`src/rtl/buffets_pkg.sv`:
```
// Shared definitions for the buffet-side stream blocks:
// fill/drain state encoding and burst-length width helpers.
package buffets_pkg;

   typedef enum logic {
      FILL  = 1'b0,
      DRAIN = 1'b1
   } state_e;

   // Bits needed to hold a word count of 0..depth
   function automatic int cnt_width(input int depth);
      return $clog2(depth + 1);
   endfunction

   // Bits needed to address depth storage entries
   function automatic int idx_width(input int depth);
      return (depth < 2) ? 1 : $clog2(depth);
   endfunction

endpackage

```
`src/rtl/burst_lifo.sv`:
```
// Word stack for one burst: push at count, combinational read
// of the newest word at count-1, pop decrements count.
module burst_lifo
   import buffets_pkg::*;
#(
   parameter int WIDTH = 32,
   parameter int DEPTH = 16,
   parameter int CNT_W = cnt_width(DEPTH)
) (
   input  logic             clk,
   input  logic             nreset,
   input  logic             push_i,
   input  logic [WIDTH-1:0] data_i,
   input  logic             pop_i,
   output logic [WIDTH-1:0] data_o,
   output logic [CNT_W-1:0] count_o
);

   localparam int AW = idx_width(DEPTH);

   logic [WIDTH-1:0] mem_q [DEPTH];
   logic [CNT_W-1:0] count_q;
   logic [CNT_W-1:0] count_d;
   logic [AW-1:0]    wr_idx;
   logic [AW-1:0]    rd_idx;

   // Index the slot at count for writes, count-1 for reads
   always_comb begin
      wr_idx = AW'(count_q);
      rd_idx = '0;
      if (count_q != '0) begin
         rd_idx = AW'(count_q - CNT_W'(1));
      end
   end

   // Next count: push and pop never coincide
   always_comb begin
      count_d = count_q;
      if (push_i) begin
         count_d = count_q + CNT_W'(1);
      end else if (pop_i) begin
         count_d = count_q - CNT_W'(1);
      end
   end

   // Occupancy register, cleared by reset
   always_ff @(posedge clk) begin
      if (!nreset) begin
         count_q <= '0;
      end else begin
         count_q <= count_d;
      end
   end

   // Storage array, deliberately left uncleared by reset
   always_ff @(posedge clk) begin
      if (push_i) begin
         mem_q[wr_idx] <= data_i;
      end
   end

   assign data_o  = mem_q[rd_idx];
   assign count_o = count_q;

endmodule

```
`src/rtl/burst_reverse.sv`:
```
// Burst order reverser: fill a burst, then replay it last-word-first.
// Optional macro BURST_REVERSE_BITS_EN also bit-reverses each word.
module burst_reverse
   import buffets_pkg::*;
#(
   parameter int WIDTH = 32,
   parameter int DEPTH = 16,
   parameter int CNT_W = cnt_width(DEPTH)
) (
   input  logic             clk,
   input  logic             nreset,
   input  logic [WIDTH-1:0] in_data_i,
   input  logic             in_valid_i,
   input  logic             in_last_i,
   output logic             in_ready_o,
   output logic [WIDTH-1:0] out_data_o,
   output logic             out_valid_o,
   output logic             out_last_o,
   input  logic             out_ready_i,
   output logic [CNT_W-1:0] count_o,
   output logic             split_o
);

   state_e           state_q;
   logic             split_q;
   logic             push;
   logic             pop;
   logic             full_next;
   logic [WIDTH-1:0] rd_data;
   logic [CNT_W-1:0] count;

   burst_lifo #(
      .WIDTH (WIDTH),
      .DEPTH (DEPTH),
      .CNT_W (CNT_W)
   ) u_lifo (
      .clk     (clk),
      .nreset  (nreset),
      .push_i  (push),
      .data_i  (in_data_i),
      .pop_i   (pop),
      .data_o  (rd_data),
      .count_o (count)
   );

   assign push      = (state_q == FILL) && in_valid_i;
   assign pop       = (state_q == DRAIN) && out_ready_i;
   assign full_next = (count == CNT_W'(DEPTH - 1));

   // Fill/drain sequencing and the split pulse
   always_ff @(posedge clk) begin
      if (!nreset) begin
         state_q <= FILL;
         split_q <= 1'b0;
      end else begin
         split_q <= 1'b0;
         case (state_q)
            FILL: begin
               if (push && (in_last_i || full_next)) begin
                  state_q <= DRAIN;
                  split_q <= !in_last_i;
               end
            end
            DRAIN: begin
               if (pop && (count == CNT_W'(1))) begin
                  state_q <= FILL;
               end
            end
            default: state_q <= FILL;
         endcase
      end
   end

   assign in_ready_o  = (state_q == FILL);
   assign out_valid_o = (state_q == DRAIN);
   assign out_last_o  = (state_q == DRAIN) && (count == CNT_W'(1));
   assign count_o     = count;
   assign split_o     = split_q;

`ifdef BURST_REVERSE_BITS_EN
   // Mirror each word end-for-end on the way out
   always_comb begin
      out_data_o = '0;
      for (int i = 0; i < WIDTH; i++) begin
         out_data_o[i] = rd_data[WIDTH-1-i];
      end
   end
`else
   assign out_data_o = rd_data;
`endif

endmodule
```
`config.mk`:
```
export PLATFORM = ihp-sg13g2
export DESIGN_NAME = burst_reverse
export DESIGN_NICKNAME = d
export VERILOG_FILES = /design/src/rtl/buffets_pkg.sv /design/src/rtl/burst_lifo.sv /design/src/rtl/burst_reverse.sv
export SDC_FILE = /design/constraint.sdc
export NUM_CORES = 1
export LEC_CHECK = 0
export ABC_AREA = 0
export BUFFER_PORTS_ARGS = -buffer_cell sg13g2_buf_1
export CAP_MARGIN = 40
export CORE_MARGIN = 20
export CORE_UTILIZATION = 40
export DETAILED_ROUTE_END_ITERATION = 10
export GPL_ROUTABILITY_DRIVEN = 0
export PLACE_DENSITY = 0.56
export REMOVE_ABC_BUFFERS = 1
export SYNTH_ARGS = -nofsm -noshare
export SYNTH_HDL_FRONTEND = slang
export SYNTH_SLANG_ARGS = --single-unit
```
`constraint.sdc`:
```
create_clock -name clk -period 1.5 [get_ports clk]
set_input_delay 0.15 -clock clk [delete_from_list [all_inputs] [get_ports clk]]
set_output_delay 0.15 -clock clk [all_outputs]
set_load 0.02 [all_outputs]
```
==> metrics.yaml, run 1 <==
timing:
  hold_viol_final: 0
  fanout_violations: 1
  period_needed_ns: 1.97
  setup_tns_ns: -15.04
  max_freq_mhz: 507
  drv_slew: 0
  fin_skew_ns: 0.0181
  setup_viol: 132
  worst_slack_ns: -0.472
  worst_pin_slew_ns: 0.340
  finalCritPeriodShare: 1.31
  slew_headroom: 0.864
  rsz0062_at_grt: "yes"
die:
  core_area_sq_um: 115000
  die_height_um: 382
  die_x_um: 382
  tapCellCount: 0
  rows: 89
  io_pins: 78
  start_util: 0.407
  die_area_sq_um: 146000
clocking:
  cts.sinks: 519
  clkLatencyLatePin_ns: 0.35
  h-tree-depth: 4
  clk_pin_slew_ns: 0.03
  clockRootBuffer: "buf_16"
  clockBufferDepth: 3
  cts_tree: "done"
  cts_inserted_buffers: 82
detailed_routing:
  drtAntennaViolNets: 0
  drt_iter0_drc: 811
  drc: 0
  vias: 18300
  via_per_inst: 5.85
  firstDrtPassIters: 5
  wl_per_cell_um: 33.0
  routed_wl_um: 103000
global_route:
  overflow: 0
  antenna_found_initial: 1
  grt_usage: 0.0907
  grt_max_degree: 17
  grt_pass1_vias: 19800
  grt_pass1_wl_um: 152000
layout:
  drive_gt1_frac: 0.184
  nets: 3153
  n_fill_cell: 6032
  syn_to_final_growth_pct: 32.1
  diodes: 0
worst_setup_path:
  criticalPathCategory: "flip-flop to output pin"
  end_kind: "output pin"
  cp.required_ns: 1.35
  cp.arrival_ns: 1.82
  cp-start-kind: "flip-flop"
  cp_slowest_cell: "dfrbpq_2"
  path_common_cell: "buf_8"
  crit_chain: "buf_1 > buf_8 > buf_8 > nor2b_2 > mux2_1 > buf_4 > buf_8 > buf_16 > o21ai_1 > a221oi_1 > a21oi_1 > buf_2"
  critPathMaxStageDelay_ns: 0.21
  critPathMaxFanout: 8
synthesis:
  yosysUniqueCellTypes: 36
  yosysMostFrequentCell: "mux2_1"
  avgSynthCellArea_sq_um: 21.7
  syn-cell-area_sq_um: 46700
  synth_area_leader_cell: "dfrbpq_1"
  synth.top_cells.by_area: "dfrbpq_1, mux2_1, a21oi_1"
  yosys.area.top_type_share: 0.545
  synth_ff_type: "dfrbpq_1"
  synthTopCellsByCount: "mux2_1, dfrbpq_1, a21oi_1"
  ys_seq_area_frac: 0.545
  ys_ff_latch: 519
  netlist_instances: 2154
  yosys_warnings: 1
placement:
  hpwlAfterDp_um: 77800
  port_buffers: 77
  pre_cts_ws_ns: -0.490
status:
  failed_checks: "fanout limit, setup timing"
  status: "finished with violations"
power:
  leakage_nw: 3840
  vdd_drop_max_uv: 12900
  p_per_area_nw_per_um2: 840
run:
  max_cap_viol_count: 0
worst_hold_path:
  hold_path_class: "input port to flip-flop"
## routing by layer
metal	global-route usage	up-vias	routed length, um	share of wire
Metal4	0.000344	7	1950	0.019
Metal5	0	-	54	0.00052
Metal2	0.204	8492	51400	0.50
Metal1	-	9510	-	-
Metal3	0.162	309	49800	0.48
## power breakdown
| group | internal [mW] | switching (mW) |
|---|---|---|
| clock | 9.38 | 4.46 |
| sequential | 24.2 | 1.37 |
| combinational | 7.09 | 5.39 |
## registers in the layout (all words and copies together) (netlist names)
register / cells
u_lifo.mem_q: 512
split_o: 1
out_valid_o: 1
u_lifo.count_o: 5
## cell families after synthesis
group | count (synthesis) | synth area share
and+or+nand+nor | 351 | 0.0629
DFF | 519 | 0.545
xor gates and xnor gates | 3 | 0.000933
other | 1 | 0.000155
buffers and inverters | 298 | 0.0669
AOI/OAI and AO/OA | 379 | 0.0817
muxes | 603 | 0.243
## layout make-up
class,instances,area (sq um),area share
tie cells,519,3770,0.0611
multi-input cells,1336,18600,0.302
inverters,56,307,0.00497
clock inverters,1,5.44,0.0000882
flip-flops and latches,519,25400,0.412
clock buffers,97,4400,0.0713
repair buffers,602,9130,0.148
## metrics by stage
stage	hold WS (ns)	total power [mW]	util	instance area [sq um]	instances
3_3_place_gp	0.291	35.8	0.472	54200	2955
2_1_floorplan	0.209	32.0	-	47600	2430
5_1_grt	0.00371	53.8	0.537	61700	3130
3_5_place_dp	0.294	36.0	0.472	54200	2956
4_1_cts	0.00198	51.2	0.523	60100	3094
6_report	0.0584	51.9	0.537	61700	3130
## what timing repair did
action	CTS	global route
gates resized for setup	176	171
setup endpoints to repair	376	505
hold endpoints to repair	3	6
pin swaps	58	78
setup buffers	38	36
cloned	0	0
hold buffers	2	3
## cell usage in the layout, fill, tap and decap left out, types with 13 or more instances in the layout
cell,Yosys,layout
a21oi_1,137,92
a21oi_2,1,46
a221oi_1,42,42
a22oi_1,67,67
buf_1,92,237
buf_16,1,135
buf_2,54,112
buf_4,69,40
buf_8,26,170
dfrbpq_1,519,514
inv_1,56,56
mux2_1,583,583
mux4_1,20,20
nand2_1,127,112
nand2_2,2,17
nand2b_1,13,13
nand3_1,36,36
nand3b_1,25,25
nor2_1,90,69
nor2_2,3,24
nor3_1,28,15
nor3_2,1,14
o21ai_1,125,125
tiehi,1,519
## worst max-delay path, delay by kind of cell, from the launching register on
kind                   cells  cell delay (ns)
AOI/OAI and AO/OA          3             0.28
buffers and inverters      7             0.75
DFF                        1             0.21
muxes                      1             0.16
and+or+nand+nor            1             0.08
## worst paths after layout
| check | slack (ns) | cells past startpoint | startpoint | end |
|---|---|---|---|---|
| max | -0.47 | 12 | u_lifo.count_o[3]$_SDFFE_PN0P_ | out_data_o[22] |
| min | 0.06 | 2 | in_data_i[22] | u_lifo.mem_q[6][22]$_DFFE_PP_ |
| max reg2reg | -0.04 | 12 | u_lifo.count_o[3]$_SDFFE_PN0P_ | u_lifo.mem_q[6][7]$_DFFE_PP_ |
| min reg2reg | 0.30 | 2 | u_lifo.mem_q[9][13]$_DFFE_PP_ | u_lifo.mem_q[9][13]$_DFFE_PP_ |
No activity file was read; power rests on OpenSTA's default activity.
==> run 2: changes to the inputs <==
--- a/config.mk
+++ b/config.mk
@@ -7,7 +7,7 @@
 export LEC_CHECK = 0
 export ABC_AREA = 0
 export BUFFER_PORTS_ARGS = -buffer_cell sg13g2_buf_1
-export CAP_MARGIN = 40
+export CAP_MARGIN = 10
 export CORE_MARGIN = 20
 export CORE_UTILIZATION = 40
 export DETAILED_ROUTE_END_ITERATION = 10
@@ -17,3 +17,4 @@
 export SYNTH_ARGS = -nofsm -noshare
 export SYNTH_HDL_FRONTEND = slang
 export SYNTH_SLANG_ARGS = --single-unit
+export TNS_END_PERCENT = 10
==> run 2 against run 1 <==
Net effect:
- the run still ends with fanout limit, setup timing unresolved
- final cell count is 0.51% lower
- maximum frequency is 1.2% higher
- clock-buffer cell count stayed put
- clock power hardly changed
- clock skew is 0.00076 ns lower
- sequential share of layout area is 0.23 points higher
- hold slack better by 0.0014 ns
==> metrics.yaml, run 2 (same netlist as run 1, synthesis figures left out) <==
detailed_routing:
  wl_metal4_um: 1530  # -22%
  via_per_inst: 5.87  # +0.32%
  route.metal3.wl_um: 50000  # +0.42%
  drtAntennaViolNets: 0  # unchanged
  wl_per_cell_um: 33.1  # +0.32%
  highest_layer: "Metal5"
  drc: 0  # unchanged
  vias: 18300  # -0.19%
  routed_wl_um: 103000  # -0.19%
  firstDrtPassIters: 5  # unchanged
  wirelength_metal2_um: 51400  # about the same
  drt_iter0_drc: 785  # -3.2%
power:
  p_per_area_nw_per_um2: 845  # +0.59%
  seqPwrFrac: 0.492  # about the same
  vdd_drop_max_uv: 12100  # -6.2%
  clkPwrFrac: 0.267  # about the same
  switching_share: 0.217  # +0.000512
  combPwrFrac: 0.241  # about the same
  p_int_mw: 40.6  # about the same
  p_sw_mw: 11.3  # +0.28%
  leakage_nw: 3850  # +0.39%
timing:
  setup_tns_ns: -13.55  # +1.49 ns
  worst_slack_ns: -0.449  # +0.0231 ns
  slew_headroom: 0.863  # -0.00178
  hold_viol_final: 0  # unchanged
  fin_skew_ns: 0.0174  # -0.000758 ns
  rsz0062_at_grt: "yes"
  fanout_violations: 1  # unchanged
  worst_pin_slew_ns: 0.345  # +0.00446 ns
  max_freq_mhz: 513  # +1.2%
  finalCritPeriodShare: 1.30  # -0.0154
  drv_slew: 0  # unchanged
  setup_viol: 55  # -58%
  period_needed_ns: 1.95  # -0.0231 ns
worst_setup_path:
  r2r_start: "u_lifo.count_o[1]$_SDFFE_PN0P_"
  rrSetupSlack_ns: -0.08  # -0.04 ns
  cp.arrival_ns: 1.80  # -0.02 ns
  r2r_cells: 8  # -4
  criticalPathCategory: "flip-flop to output pin"
  critPathMaxStageDelay_ns: 0.21  # about the same
  end_kind: "output pin"
  r2r_end: "u_lifo.mem_q[11][9]$_DFFE_PP_"
  cp-start-kind: "flip-flop"
  path_common_cell: "buf_2"
  cp.required_ns: 1.35  # about the same
  critPathMaxFanout: 6  # -2
  cp_slowest_cell: "dfrbpq_2"
  crit_chain: "buf_2 > or2_1 > o21ai_1 > buf_2 > nand2_2 > a221oi_1 > a22oi_1 > o21ai_1 > buf_2"
layout:
  layout_common_cells: "mux2_1, tiehi, dfrbpq_1"
  final-seq-area_sq_um: 25400  # unchanged
  regMostFlops: "u_lifo.mem_q"
  diodes: 0  # unchanged
  final_common_cell: "mux2_1"
  n_fill_cell: 6046  # +0.23%
  largest_register_ffs: 512  # unchanged
  nets: 3137  # -0.51%
  drive_gt1_frac: 0.182  # -0.00194
  multi_input_area_sq_um: 18700  # +0.22%
  syn_to_final_growth_pct: 31.4
  stdcell_count: 3114  # -0.51%
die:
  rows: 89  # unchanged
  core_area_sq_um: 115000  # unchanged
  die_height_um: 382  # unchanged
  io_pins: 78  # unchanged
  die_x_um: 382  # unchanged
  die_area_sq_um: 146000  # unchanged
  start_util: 0.407  # unchanged
  tapCellCount: 0  # unchanged
placement:
  dp.cells: 2956  # unchanged
  port_buffers: 77  # unchanged
  hpwlAfterDp_um: 77800  # unchanged
clocking:
  cts.sinks: 519  # unchanged
  cts_inserted_buffers: 82  # unchanged
  clk_pin_slew_ns: 0.03  # about the same
  clkLatencyLatePin_ns: 0.35  # about the same
  clockRootBuffer: "buf_16"
  clockBufferDepth: 3  # unchanged
  h-tree-depth: 4  # unchanged
  cts_tree: "done"
worst_hold_path:
  hold_path_class: "input port to flip-flop"
  min_path_cells: 3  # +1
  min_to: "u_lifo.mem_q[13][1]$_DFFE_PP_"
  hp-start: "in_data_i[1]"
global_route:
  grt_max_degree: 17  # unchanged
  antenna_found_initial: 1  # unchanged
  grt_pass1_vias: 19800  # -0.12%
  grt_usage: 0.0906  # -0.000166
  overflow: 0  # unchanged
  grt_pass1_wl_um: 152000  # -0.17%
status:
  status: "finished with violations"
  failed_checks: "fanout limit, setup timing"
run:
  max_cap_viol_count: 0  # unchanged
## run 2: cell types whose count changed in the layout (fill, tap and decap cells not counted), sizes merged
cell	delta
buf	-16
## run 2: critical path, delay by kind of cell, from the launching register on
kind	cells	cell delay [ns]
flip-flops	1	0.21
buffers and inverters	3	0.41
AND/OR/NAND/NOR	2	0.25
AO/OA/AOI/OAI	4	0.58
## run 2: repair_timing
item	4_1_cts	5_1_grt
setup buffers	33	24
hold endpoints to repair	3	6
pin swaps	56	79
endpoints found under the setup margin	376	504
hold buffers	2	3
resized for setup	166	166
## run 2: final cells by class
type | count | area share
clock inverters | 1 | 0.0000887
multi-input cells | 1336 | 0.305
flip-flops and latches | 519 | 0.415
clock buffers | 97 | 0.0717
inverters | 56 | 0.00500
repair buffers | 586 | 0.143
tie cells | 519 | 0.0614
## run 2: stage by stage
stage               setup slack (ns)  utilization  power, mW  cell area [sq um]  hold WS, ns
global route                  -0.640        0.534       53.8              61400      0.00371
floorplan                      -3.84            -       32.0              47600        0.209
global placement              -0.196        0.472       35.8              54200        0.291
finish                        -0.449        0.534       51.9              61400       0.0598
detailed placement            -0.490        0.472       36.0              54200        0.294
CTS                           -0.487        0.522       51.1              59900      0.00198
## run 2: how the worst max path moves through the flow
stage                                   startpoint        endpoint  slack [ns]  cells after the start
floorplan           u_lifo.count_o[2]$_SDFFE_PN0P_  out_data_o[19]       -3.84                      6
global placement    u_lifo.count_o[0]$_SDFFE_PN0P_  out_data_o[10]       -0.20                     11
detailed placement  u_lifo.count_o[1]$_SDFFE_PN0P_  out_data_o[24]       -0.49                     10
CTS                 u_lifo.count_o[1]$_SDFFE_PN0P_  out_data_o[10]       -0.49                     11
global route        u_lifo.count_o[1]$_SDFFE_PN0P_  out_data_o[10]       -0.64                     12
finish              u_lifo.count_o[1]$_SDFFE_PN0P_   out_data_o[9]       -0.45                      9
## run 2: power by group through the flow
stage	registers, mW	clock network [mW]	logic [mW]
global placement	25.5	0	10.2
finish	25.5	13.8	12.5
detailed placement	25.7	0	10.3
global route	25.8	14.5	13.5
floorplan	25.3	0	6.71
CTS	25.5	14.0	11.6
## run 2: metal layers
metal | GRT usage | up-vias
Metal5 | 0 | -
Metal4 | 0.000172 | 4
Metal3 | 0.162 | 270
Metal2 | 0.204 | 8530
Metal1 | - | 9479
